## config.mk

```make
export PLATFORM = asap7
export DESIGN_NAME = alu_writeback_sequencer
export DESIGN_NICKNAME = d
export VERILOG_FILES = /design/src/rtl/alu_writeback_sequencer_pkg.sv /design/src/rtl/alu_writeback_sequencer_pick.sv /design/src/rtl/alu_writeback_sequencer.sv
export SDC_FILE = /design/constraint.sdc
export NUM_CORES = 1
export LEC_CHECK = 0
export ABC_AREA = 1
export BUFFER_PORTS_ARGS = -buffer_cell BUFx2_ASAP7_75t_R
export CORE_MARGIN = 2
export CORE_UTILIZATION = 55
export CORNER = WC
export CTS_CLUSTER_DIAMETER = 10
export DETAILED_ROUTE_END_ITERATION = 10
export MAX_ROUTING_LAYER = M5
export PLACE_DENSITY = 0.87
export SLEW_MARGIN = 20
export SYNTH_ARGS = -nofsm -noshare
export SYNTH_HDL_FRONTEND = slang
export SYNTH_HIERARCHICAL = 1
export SYNTH_MINIMUM_KEEP_SIZE = 0
export SYNTH_SLANG_ARGS = --single-unit
```

## constraint.sdc

```tcl
# times in ps, capacitances in fF
create_clock -name clk -period 715 [get_ports clk]
set_input_delay 35.75 -clock clk [delete_from_list [all_inputs] [get_ports clk]]
set_output_delay 35.75 -clock clk [all_outputs]
set_load 1 [all_outputs]
```

## src/rtl/alu_writeback_sequencer_pkg.sv

```systemverilog
`default_nettype none
// ============================================================================
// Module : alu_wb_pkg
// Shared types and constants for the ALU writeback sequencer.
// Rev    : 1.0
// ============================================================================
package alu_wb_pkg;

  localparam int WB_N = 32;
  localparam int WB_R = 32;
  localparam int WB_O = $clog2(WB_R);

  localparam logic [WB_O-1:0] GPR_ZERO = '0;

  typedef enum logic [0:0] {
    IDLE  = 1'b0,
    DRAIN = 1'b1
  } wb_state_e;

  typedef struct packed {
    logic [WB_O-1:0] adr;
    logic [WB_N-1:0] dat;
  } gpr_wr_t;

endpackage
`default_nettype wire

```

## src/rtl/alu_writeback_sequencer_pick.sv

```systemverilog
`default_nettype none
// ============================================================================
// Module : alu_wb_pick
// Lowest-set-bit select over the 3-slot pending mask (slot a has priority).
// Rev    : 1.0
// ============================================================================
module alu_wb_pick (
  input  logic [2:0] mask,
  output logic [1:0] idx,
  output logic [2:0] clr
);

  always_comb begin
    idx = 2'd0;
    clr = 3'b000;
    if (mask[0]) begin
      idx = 2'd0;
      clr = 3'b001;
    end else if (mask[1]) begin
      idx = 2'd1;
      clr = 3'b010;
    end else if (mask[2]) begin
      idx = 2'd2;
      clr = 3'b100;
    end
  end

endmodule
`default_nettype wire

```

## src/rtl/alu_writeback_sequencer.sv

```systemverilog
`default_nettype none
// ============================================================================
// Module : alu_writeback_sequencer
// Serializes up to three GPR writes per ALU result bundle; owns HI/LO and O/Z.
// Rev    : 1.0
// ============================================================================
module alu_writeback_sequencer
  import alu_wb_pkg::*;
#(
  parameter  int N = WB_N,
  parameter  int R = WB_R,
  localparam int O = $clog2(R)
) (
  input  logic         clk,
  input  logic         rstn,
  input  logic         in_valid,
  output logic         in_ready,
  input  logic [O-1:0] GPR_a_adr,
  input  logic [N-1:0] GPR_a_dat,
  input  logic         GPR_a_val,
  input  logic [O-1:0] GPR_b_adr,
  input  logic [N-1:0] GPR_b_dat,
  input  logic         GPR_b_val,
  input  logic [O-1:0] GPR_c_adr,
  input  logic [N-1:0] GPR_c_dat,
  input  logic         GPR_c_val,
  input  logic [N-1:0] SPR_h_dat,
  input  logic         SPR_h_val,
  input  logic [N-1:0] SPR_l_dat,
  input  logic         SPR_l_val,
  input  logic         SPR_o_val,
  input  logic         SPR_z_val,
  output logic         RF_wr_en,
  output logic [O-1:0] RF_wr_adr,
  output logic [N-1:0] RF_wr_dat,
  output logic [N-1:0] SPR_h,
  output logic [N-1:0] SPR_l,
  output logic         SPR_o,
  output logic         SPR_z,
  output logic         busy
);

  wb_state_e    r_state;
  logic [2:0]   r_pending;
  logic [O-1:0] r_adr [3];
  logic [N-1:0] r_dat [3];

  logic         w_accept;
  logic [2:0]   w_new_mask;
  logic [2:0]   w_next_pending;
  logic [1:0]   w_idx;
  logic [2:0]   w_clr;
  logic [O-1:0] w_sel_adr;
  logic [N-1:0] w_sel_dat;

  // Ready while at most the final beat is outstanding so a new bundle can
  // be loaded on that beat without a bubble on the RF port.
  assign in_ready = $onehot0(r_pending);
  assign busy     = |r_pending;
  assign w_accept = in_valid & in_ready;

  // Writes targeting $zero are dropped at accept time.
  assign w_new_mask = {GPR_c_val & (GPR_c_adr != O'(GPR_ZERO)),
                       GPR_b_val & (GPR_b_adr != O'(GPR_ZERO)),
                       GPR_a_val & (GPR_a_adr != O'(GPR_ZERO))};

  assign w_next_pending = w_accept ? w_new_mask : (r_pending & ~w_clr);

  alu_wb_pick u_pick (
    .mask (r_pending),
    .idx  (w_idx),
    .clr  (w_clr)
  );

  always_comb begin
    w_sel_adr = r_adr[0];
    w_sel_dat = r_dat[0];
    case (w_idx)
      2'd1: begin
        w_sel_adr = r_adr[1];
        w_sel_dat = r_dat[1];
      end
      2'd2: begin
        w_sel_adr = r_adr[2];
        w_sel_dat = r_dat[2];
      end
      default: ;
    endcase
  end

  always_ff @(posedge clk or negedge rstn) begin
    if (!rstn) begin
      r_state   <= IDLE;
      r_pending <= 3'b000;
      for (int i = 0; i < 3; i++) begin
        r_adr[i] <= '0;
        r_dat[i] <= '0;
      end
      RF_wr_en  <= 1'b0;
      RF_wr_adr <= '0;
      RF_wr_dat <= '0;
      SPR_h     <= '0;
      SPR_l     <= '0;
      SPR_o     <= 1'b0;
      SPR_z     <= 1'b0;
    end else begin
      r_pending <= w_next_pending;
      r_state   <= (w_next_pending != 3'b000) ? DRAIN : IDLE;

      case (r_state)
        DRAIN: begin
          RF_wr_en  <= 1'b1;
          RF_wr_adr <= w_sel_adr;
          RF_wr_dat <= w_sel_dat;
        end
        default: RF_wr_en <= 1'b0;
      endcase

      if (w_accept) begin
        r_adr[0] <= GPR_a_adr;
        r_adr[1] <= GPR_b_adr;
        r_adr[2] <= GPR_c_adr;
        r_dat[0] <= GPR_a_dat;
        r_dat[1] <= GPR_b_dat;
        r_dat[2] <= GPR_c_dat;
        if (SPR_h_val) SPR_h <= SPR_h_dat;
        if (SPR_l_val) SPR_l <= SPR_l_dat;
        SPR_o <= SPR_o_val;
        SPR_z <= SPR_z_val;
      end
    end
  end

endmodule
`default_nettype wire

```

* Yosys cells after proc, flatten, opt, wreduce, memory -nomap -nowiden
Cells that the tools add are included.
Word-level totals: register bits after elaboration 219, input bits 185, output and inout bits 106, word-level logic and storage cells 44
Cells by class: add/sub/neg operators 2, $lt $le $gt $ge 1, eq/ne operators 2, multiplexer cells 11, bitwise logic cells 6, reduce and logical (&&, ||, !) cells 7
Operators with widths (number):
- case mux 32 bit (2 select lines) | 1
- nonzero test 5 bit | 3
- two-way mux 3 bit | 4
- case mux 5 bit (2 select lines) | 1
- two-way mux 2 bit | 3
- bitwise AND 1 bit | 4
- AND reduction 2 bit | 2
- bitwise AND 3 bit | 1
- NOT 3 bit | 1
- nonzero test 3 bit | 1
- OR reduction 3 bit | 1
- adder 1 x 1 -> 2 bit | 1
- adder 2 x 1 -> 2 bit | 1
- == test 2 x 1 -> 1 bit (second input constant) | 1
- == test 2 bit (second input constant) | 1
- less-or-equal comparator 2 x 1 -> 1 bit (second input constant) | 1
- two-way mux 1 bit | 2

* Depth between registers and ports, before layout
Gate-level depths: netlist (run 1).
word-level depth 8, mapped depth 11, gate-level depth less buffers 9

* Cells and area by module
The synthesis (run 1) kept the hierarchy.
Modules (own cells, without submodules):
- alu_writeback_sequencer | times used 1, cells each 966, area each 146.383 µm², sequential area each 83.019 µm²
- alu_wb_pick | times used 1, cells each 7, area each 0.627 µm², sequential area each 0.000 µm²

* Worst setup path after synthesis (run 1)
No wires, ideal clock.
path kind register -> register, start register r_pending[1], end register RF_wr_adr[4], setup time 40.0 ps, arrival time 448.2 ps, required time 675.0 ps, setup slack 226.8 ps, stages on the path, launching flop included 11, buffers on the path 3, clock period less this slack 488.2 ps, cell sequence DFFASRHQNx1 > INVx1 > INVx2 > NOR2x2 > BUFx2 > INVx1 > NOR2x1 > BUFx2 > BUFx2 > AOI221x1 > AOI22x1
Between the ends: word-level cells in the longest chain between the ends 4, elaborated cells between the ends (all ways) 5, those cells by class eq/ne (2); mux (3)
Ends and longest elaborated chain:
- start, declared | line alu_writeback_sequencer.sv:44 | logic [2:0] r_pending;
- start signal, assigned | line alu_writeback_sequencer.sv:107 | r_pending <= w_next_pending;
- two-way mux 2 bit (*) | line alu_writeback_sequencer_pick.sv:19 | end else if (mask[1]) begin
- two-way mux 2 bit (*) | line alu_writeback_sequencer_pick.sv:16 | if (mask[0]) begin
- via w_idx[0] | line alu_writeback_sequencer.sv:51 | logic [1:0] w_idx;
- == test 2 bit or == test 2 x 1 -> 1 bit (tied branches) | line alu_writeback_sequencer.sv:78 | case (w_idx)
- case mux 5 bit (2 select lines) (*) | line alu_writeback_sequencer.sv:78
- end signal, assigned | line alu_writeback_sequencer.sv:113 | RF_wr_adr <= w_sel_adr;
- end, declared | line alu_writeback_sequencer.sv:34 | output logic [O-1:0] RF_wr_adr,
Mark *: on every way through the listed nets, which the timed path passes. The rest lies on a longest branch. A chain may end at the register's enable or synchronous reset.

* Final worst setup path (run 1)
start register r_pending[0], end register RF_wr_dat[3]
Between the ends: word-level cells in the longest chain between the ends 3, elaborated cells between the ends (all ways) 4, those cells by class eq/ne (2); mux (2)
Ends and longest elaborated chain:
- two-way mux 2 bit (*) | line alu_writeback_sequencer_pick.sv:16
- == test 2 bit or == test 2 x 1 -> 1 bit (tied branches) | line alu_writeback_sequencer.sv:78
- case mux 32 bit (2 select lines) (*) | line alu_writeback_sequencer.sv:78
- end signal, assigned | line alu_writeback_sequencer.sv:114 | RF_wr_dat <= w_sel_dat;
- end, declared | line alu_writeback_sequencer.sv:35 | output logic [N-1:0] RF_wr_dat,
Mark *: on every way between the ends. The rest lies on a longest branch, timed or not.

==> run_results.csv, run 1 <==
group,metric,value,unit
synthesis,syn_inst,973,
timing,setup_viol,0,
drt,route.detailed.drc,0,
layout,final_cell_area,232,µm²
critical_path,arrival,730,ps
drt,wl_m3,2730,µm
cts,cts_made_buffers,27,
timing,min_period,602,ps
timing,timing.fmax,1660,MHz
timing,tns,0,ps
die,rows,59,
critical_path,path_cells,"INVx1, NOR3x1, NOR2x1, BUFx6f, NOR2x1, INVx1, OA21x2, AOI22x1",
place,placed_area,177,µm²
synthesis,synth-seq-cells,219,
timing,slew_violations,0,
die,die_w,20.3,µm
synthesis,ys_types,24,
power_and_ir_drop,power_density,6930,nW/µm²
die,ios,291,
drt,drt-m2-wl,1410,µm
cts,ctsLongestPathBuffers,3,
layout,area_growth,57.6,%
global_routing,grt_pass1_vias,11900,
cts,cts_setup_buffers,0,
die,die_height,20.3,µm
worst_hold_path,hold_path.class,"input port to flip-flop",
synthesis,synthArstFlopShare,1.00,
drt,vias,14900,
critical_path,critPathMaxStageDelay,113,ps
drt,routed_wl,5330,µm
layout,final_common_cell,"BUFx2",
job,drv_cap,0,
drt,wire_per_inst,2.38,µm
critical_path,crit_fanout,50,
global_routing,top_usage_layer,"M3",
cts,cts_tree,"done",
global_routing,track_usage,0.152,
cts,clock_sinks,219,
timing,skew,12.7,ps
synthesis,yosys_warnings,33,
drt,final_antenna_net_count,0,
layout,layout_common_cells,"BUFx2, DFFASRHQNx1, TIEHIx1, INVx1, AO21x1",
layout,nFillCells,800,
die,dieArea,414,µm²
global_routing,use_m4,0.0695,
global_routing,use_m3,0.238,
layout,utilization,0.895,
drt,via_per_inst,6.65,
synthesis,syn_area_per_cell,0.151,µm²
synthesis,syn_area,147,µm²
cts,htree_levels,1,
cts,path_clk_slew,25,ps
cts,cts_root_buffer,"BUFx4",
layout,multi_input_area,50.9,µm²
layout,diodes,0,
critical_path,path_buf_inv,3,
critical_path,cp-start-kind,"flip-flop",
critical_path,cp_slowest_cell,"DFFASRHQNx1",
die,initial_core_util,0.568,
layout,regArea,83.0,µm²
critical_path,cp_top_family,"buffers and inverters",
critical_path,cp.required,843,ps
critical_path,crit_path_end_kind,"flip-flop",
synthesis,synth-main-ff-cell,"DFFASRHQNx1",
drt,dr.pass1.iters,4,
place,place_hpwl,2640,µm
status,status,"complete, no violations",
layout,drive_gt1_frac,0.492,
global_routing,grt_first_pass_wirelength,6290,µm
global_routing,gr-total-overflow,0,
drt,route.m4.wl,941,µm
timing,worst_slew_pin_slew,271,ps
timing,relSlewSlack,0.154,
timing,rsz0062_at_grt,"no",
die,core,259,µm²
global_routing,grt_max_degree,84,
timing,post-route-period-util,0.842,
layout,nets,2296,
global_routing,use_m2,0.232,
cts,insertion_delay,148,ps
place,globalplace.congestion,0.613,
power_and_ir_drop,p_leak,2250,nW
critical_path,crit_type,"flip-flop to flip-flop",
drt,detail_route.iter0.violations,445,
place,portBuffers,290,
timing,finalHoldViolCount,0,
power_and_ir_drop,peakVddDrop,0.00473,V
synthesis,synth_seq_area_share,0.565,
synthesized netlist by cell type, drive strengths merged (4+ instances only):
library cell    n  area, µm²
DFFASRHQN     219       83.0
NOR2          121       10.6
AO21          178       15.7
BUF            69       5.50
OA21           25       2.55
INV           172       7.54
AOI21           4      0.467
AOI22          38       5.54
NAND2          11       1.08
OR2             4      0.350
AND3           64       5.60
AOI221         24       4.90
OR3            37       3.24
final timing paths:
check	from	end	slack, ps	depth (start not counted)
worst min-delay path	GPR_b_dat[18]	r_dat[50]	5	5
max in group asynchronous	rstn	SPR_l[23]	555	8
worst min register to register	RF_wr_dat[6]	RF_wr_dat[6]	84	1
worst max register to register	r_pending[0]	RF_wr_dat[3]	113	8
min in group asynchronous	rstn	RF_wr_dat[8]	14	6
worst max-delay path	r_pending[0]	RF_wr_dat[3]	113	8
layer usage:
layer  part of all wire  up-vias
M1                    -     5207
M2                 0.26     7759
M3                 0.51     1726
M4                 0.18      213
M5                0.047        0
M6                    0        0
M7                    0        -
per-stage QoR:
step / std cells / worst slack [ps] / hold WS (ps) / power (mW)
finish: 2242 / 113 / 5.42 / 1.61
detailed placement: 1543 / 112 / 67.1 / 1.20
CTS: 1904 / 103 / -76.8 / 1.51
global route: 2242 / 76.7 / -2.27 / 1.65
floorplan: 1191 / 227 / 7.50 / 1.05
global placement: 1543 / 131 / 67.7 / 1.18
layout make-up:
type                       count  share of cell area
sequential                   219               0.358
inverter                     172              0.0325
multi-input combinational    512               0.220
tie                          219              0.0413
timing repair buffer         960               0.306
clock buffer                  41              0.0266
clock inverter                 1            0.000315
tap                          118              0.0148
sequential cells by signal, indices dropped and copies added (netlist names):
name	flops
RF_wr_adr	5
RF_wr_dat	32
RF_wr_en	1
SPR_h	32
SPR_l	32
SPR_o	1
SPR_z	1
r_adr	15
r_dat	96
r_pending	3
r_state	1
what timing repair did:
| action | CTS | global route |
|---|---|---|
| hold buffers | 319 | 336 |
| endpoints found under the setup margin | 0 | 0 |
| endpoints found under the hold margin | 252 | 182 |
cell families after synthesis:
| family | Yosys count | synth area share |
|---|---|---|
| and+or+nand+nor | 240 | 0.145 |
| other | 1 | 0.000298 |
| buffers and inverters | 241 | 0.0887 |
| AOI/OAI and AO/OA | 272 | 0.201 |
| DFF | 219 | 0.565 |
worst min-delay path, stage by stage:
cell	delay, ps
BUFx2	25
BUFx2	28
BUFx2	28
AO21x1	31
BUFx2	28
power by group:
group	internal [mW]	leakage [nW]	switching (mW)
combinational	0.395	1620	0.387
clock	0.126	114	0.103
sequential	0.493	514	0.100
total	1.01	2250	0.590
Note: power is estimated with default switching activity, not from simulation.
==> inputs of run 2 (changes only) <==
CORE_UTILIZATION = 49   (was 55)
PLACE_DENSITY = 0.82   (was 0.87)
clock period = 530 ps   (was 715 ps; I/O delays follow)
==> run_results.csv, run 2 (synthesized netlist as in run 1, its figures left out) <==
group,metric,value,unit
status,status,"complete, no violations",
job,drv_cap,0,
layout,nFillCells,1085,
place,place_inst,1560,
place,place_hpwl,2700,µm
drt,dr.pass1.iters,4,
place,globalplace.congestion,0.622,
global_routing,grt_max_degree,87,
critical_path,crit_fanout,23,
critical_path,crit_type,"flip-flop to flip-flop",
drt,route.detailed.drc,0,
power_and_ir_drop,p_sw,0.789,mW
timing,relSlewSlack,0.378,
layout,layout_common_cells,"BUFx2, DFFASRHQNx1, TIEHIx1, INVx1, AO21x1",
power_and_ir_drop,intPower,1.41,mW
cts,path_clk_slew,23,ps
worst_hold_path,hold_path.class,"input port to asynchronous set/reset pin",
timing,tns,0,ps
critical_path,r2r-start,"r_pending[0]",
cts,clock_sinks,219,
critical_path,arrival,614,ps
die,initial_core_util,0.502,
layout,final_common_cell,"BUFx2",
timing,rsz0062_at_grt,"no",
timing,setup_viol,0,
timing,post-route-period-util,0.959,
timing,finalHoldViolCount,0,
timing,worst_slew_pin_slew,199,ps
layout,largest_reg_flops,96,
critical_path,r2r-end,"RF_wr_dat[20]",
critical_path,r2r_slack,22,ps
layout,largest-register,"r_dat",
power_and_ir_drop,swShare,0.359,
power_and_ir_drop,power_frac_clock,0.154,
cts,hold_buffers,325,
die,rows,63,
die,ios,291,
timing,timing.fmax,1970,MHz
drt,final_antenna_net_count,0,
cts,cts_root_buffer,"BUFx4",
die,dieArea,455,µm²
power_and_ir_drop,total_power,2.20,mW
die,die_w,21.3,µm
critical_path,r2r.worst_path.cells,7,
drt,routed_wl,5160,µm
cts,htree_levels,1,
critical_path,cp.required,635,ps
critical_path,crit_path_end_kind,"flip-flop",
cts,cts_made_buffers,28,
power_and_ir_drop,p_leak,2300,nW
timing,skew,8.42,ps
layout,area_growth,59.6,%
global_routing,track_usage,0.140,
power_and_ir_drop,pwr-share-seq,0.363,
cts,cts_setup_buffers,0,
power_and_ir_drop,p_comb_frac,0.483,
die,die_height,21.3,µm
die,core,293,µm²
power_and_ir_drop,peakVddDrop,0.00442,V
layout,regArea,83.0,µm²
layout,multi_input_area,50.9,µm²
global_routing,grt_pass1_vias,11900,
timing,min_period,508,ps
power_and_ir_drop,power_density,9360,nW/µm²
cts,ctsLongestPathBuffers,3,
timing,timing.hold.ws,2.13,ps
layout,stdcell_count,2276,
cts,insertion_delay,143,ps
critical_path,cp-start-kind,"flip-flop",
global_routing,gr-total-overflow,0,
layout,drive_gt1_frac,0.498,
place,portBuffers,290,
drt,detail_route.iter0.violations,404,
drt,wire_per_inst,2.27,µm
drt,vias,14700,
drt,via_per_inst,6.45,
layout,diodes,0,
timing,slew_violations,0,
layout,nets,2315,
cts,cts_tree,"done",
global_routing,grt_first_pass_wirelength,6360,µm
[run 2: cell count changes in the layout (fill, tap and decap cells not counted)]
cell / previous run / this run
BUFx6f: 2 / 6
BUFx5: 3 / 4
INVx3: 1 / 0
BUFx2: 955 / 974
BUFx8: 31 / 36
BUFx3: 4 / 2
[run 2: how the worst max path moves through the flow]
stage | startpoint | end | slack (ps) | cells past startpoint
4_1_cts | r_pending[0] | RF_wr_dat[20] | 29 | 7
2_1_floorplan | r_pending[1] | RF_wr_adr[4] | 42 | 10
3_5_place_dp | r_pending[0] | RF_wr_dat[20] | 36 | 7
3_3_place_gp | r_pending[0] | RF_wr_dat[20] | 47 | 7
5_1_grt | r_pending[0] | RF_wr_dat[20] | 3 | 7
6_report | r_pending[0] | RF_wr_dat[20] | 22 | 7
[run 2: cell type report]
| type | count | share of cell area |
|---|---|---|
| well taps | 126 | 0.0157 |
| flip-flops and latches | 219 | 0.354 |
| repair buffers | 978 | 0.309 |
| inverters | 172 | 0.0321 |
| multi-input cells | 512 | 0.217 |
| tie cells | 219 | 0.0408 |
| clock buffers | 50 | 0.0312 |
[run 2: worst max-delay path, cell delays in order, from the launching register on]
cell and delay, ps:
DFFASRHQNx1 112, INVx1 55, NOR3x1 52, INVx1 25
NOR2x1 33, BUFx2 79, OR3x1 71, AOI22x1 25
[run 2: layer usage]
metal	wire length, µm	track usage
M7	0	-
M6	0	-
M5	228	0.0306
M4	846	0.0660
M3	2580	0.213
M2	1510	0.218
[run 2: metrics by stage]
stage / util / area [µm²] / setup WS (ps)
2_1_floorplan: - / 157 / 41.8
3_3_place_gp: 0.608 / 178 / 46.6
3_5_place_dp: 0.608 / 178 / 35.5
4_1_cts: 0.714 / 209 / 28.7
5_1_grt: 0.801 / 235 / 2.82
6_report: 0.801 / 235 / 21.7
[run 2: power by group through the flow]
| stage | Combinational (mW) | Sequential, mW | Clock [mW] |
|---|---|---|---|
| 3_3_place_gp | 0.818 | 0.789 | 0 |
| 5_1_grt | 1.11 | 0.804 | 0.352 |
| 6_report | 1.06 | 0.796 | 0.339 |
| 3_5_place_dp | 0.832 | 0.792 | 0 |
| 4_1_cts | 0.964 | 0.785 | 0.336 |
| 2_1_floorplan | 0.646 | 0.773 | 0 |
==> inputs of run 3 (changes only) <==
BUFFER_PORTS_ARGS = unset   (was -buffer_cell BUFx2_ASAP7_75t_R)
CORE_UTILIZATION = 55   (was 49)
DONT_BUFFER_PORTS = 1   (was unset)
PLACE_DENSITY = 0.8   (was 0.82)
==> run_results.csv, run 3 (synthesized netlist as in run 1, its figures left out) <==
group,metric,value,unit
timing,timing.fmax,1910,MHz
layout,largest-register,"r_dat",
drt,drt-m2-wl,1230,µm
drt,route.detailed.drc,0,
critical_path,path_cells,"NAND2x1, AOI21x1, BUFx6f, BUFx5, NOR2x1, AO21x1, BUFx2, BUFx2",
critical_path,crit_fanout,42,
layout,final_common_cell,"BUFx2",
power_and_ir_drop,p_comb_frac,0.479,
global_routing,grt_pass1_vias,10200,
critical_path,critPathMaxStageDelay,115,ps
place,portBuffers,0,
layout,diodes,0,
die,initial_core_util,0.568,
place,globalplace.congestion,0.636,
job,drv_cap,0,
status,status,"complete, but fails checks",
die,ios,291,
layout,layout_common_cells,"BUFx2, DFFASRHQNx1, TIEHIx1, INVx1, AO21x1",
layout,utilization,0.796,
power_and_ir_drop,pwr-share-seq,0.379,
cts,clock_sinks,219,
worst_hold_path,hold_path.class,"input port to flip-flop",
layout,nFillCells,1000,
global_routing,track_usage,0.131,
cts,insertion_delay,144,ps
die,die_w,20.3,µm
power_and_ir_drop,power_frac_clock,0.142,
cts,cts_tree,"done",
timing,slew_violations,0,
place,place_hpwl,2420,µm
power_and_ir_drop,p_leak,1900,nW
cts,htree_levels,1,
drt,dr.pass1.iters,4,
drt,vias,12500,
power_and_ir_drop,p_sw,0.745,mW
drt,route.m4.wl,718,µm
critical_path,cp_common_cell,"BUFx2",
critical_path,cp-start-kind,"flip-flop",
global_routing,grt_first_pass_wirelength,5390,µm
cts,cts_root_buffer,"BUFx4",
critical_path,cp_slowest_cell,"DFFASRHQNx1",
timing,skew,11.2,ps
cts,cts_made_buffers,27,
die,core,259,µm²
timing,worst_slew_pin_slew,234,ps
timing,timing.hold.ws,-95.5,ps
cts,cts_setup_buffers,0,
critical_path,arrival,631,ps
power_and_ir_drop,swShare,0.357,
drt,wl_m3,2080,µm
layout,area_growth,40.3,%
critical_path,crit_path_end_kind,"flip-flop",
cts,path_clk_slew,23,ps
timing,tns,0,ps
power_and_ir_drop,intPower,1.34,mW
global_routing,grt_max_degree,208,
timing,setup_viol,0,
drt,detail_route.iter0.violations,410,
drt,via_per_inst,6.64,
global_routing,gr-total-overflow,0,
timing,relSlewSlack,0.269,
die,dieArea,414,µm²
critical_path,crit_type,"flip-flop to flip-flop",
power_and_ir_drop,power_density,10100,nW/µm²
timing,min_period,523,ps
timing,post-route-period-util,0.987,
critical_path,cp.required,638,ps
drt,wire_per_inst,2.27,µm
layout,drive_gt1_frac,0.390,
die,rows,59,
layout,nets,1936,
cts,ctsLongestPathBuffers,3,
layout,largest_reg_flops,96,
drt,routed_wl,4270,µm
die,die_height,20.3,µm
drt,final_antenna_net_count,0,
power_and_ir_drop,peakVddDrop,0.00616,V
timing,finalHoldViolCount,113,
status,violations,"hold timing",
run 3: cell count changes in the layout (fill, tap and decap cells not counted), sizes merged:
cell	before	now
INV	172	173
BUF	1028	643
run 3: critical path: cells and delay by family (launching register included):
kind,cells,cell delay [ps]
buffers and inverters,4,189
DFF,1,115
and+or+nand+nor,2,82
AOI/OAI and AO/OA,2,79
run 3: power groups by stage:
| stage | clock network [mW] | logic (mW) | registers [mW] |
|---|---|---|---|
| finish | 0.298 | 1.00 | 0.791 |
| global route | 0.312 | 1.05 | 0.800 |
| CTS | 0.296 | 0.854 | 0.785 |
| detailed placement | 0 | 0.704 | 0.791 |
| global placement | 0 | 0.693 | 0.788 |
| floorplan | 0 | 0.646 | 0.773 |
run 3: stage by stage:
step / power [mW] / area (µm²) / hold WS [ps] / instances / setup WS, ps
finish: 2.09 / 206 / -95.5 / 1884 / 6.95
global route: 2.16 / 206 / -106 / 1884 / -3.82
detailed placement: 1.49 / 156 / 4.39 / 1259 / 33.9
floorplan: 1.42 / 157 / -1.75 / 1191 / 41.8
CTS: 1.94 / 182 / -100 / 1566 / 22.5
global placement: 1.48 / 156 / 4.84 / 1259 / 43.1
run 3: metal layers:
layer  part of all wire  vias to the layer above  global-route usage
M1                    -                     4489                   -
M2                 0.29                     6648               0.207
M3                 0.49                     1174               0.188
M4                 0.17                      199              0.0669
M5                0.058                        0              0.0354
M6                    0                        0                   -
M7                    0                        -                   -
run 3: final timing paths:
path,start,end,slack (ps),cells past startpoint
setup / recovery,r_pending[1],r_dat[69],7,8
hold / removal,SPR_l_val,SPR_l[29],-96,2
max in group asynchronous,rstn,SPR_h[27],367,8
hold reg to reg,RF_wr_dat[31],RF_wr_dat[31],84,1
min in group asynchronous,rstn,RF_wr_dat[2],30,7
setup reg to reg,r_pending[1],r_dat[69],7,8
run 3: layout make-up:
| cell class | instances | area, µm² | share of cell area |
|---|---|---|---|
| clock buffer | 43 | 6.11 | 0.0296 |
| timing repair buffer | 600 | 45.5 | 0.221 |
| tap | 118 | 3.44 | 0.0167 |
| tie | 219 | 9.58 | 0.0465 |
| multi-input combinational | 512 | 50.9 | 0.247 |
| inverter | 172 | 7.55 | 0.0366 |
| sequential | 219 | 83.0 | 0.403 |
| clock inverter | 1 | 0.0729 | 0.000354 |
run 3: what timing repair did:
| item | 4_1_cts | 5_1_grt |
|---|---|---|
| hold endpoints to repair | 400 | 334 |
| endpoints found under the setup margin | 0 | 10 |
| hold buffers | 263 | 315 |
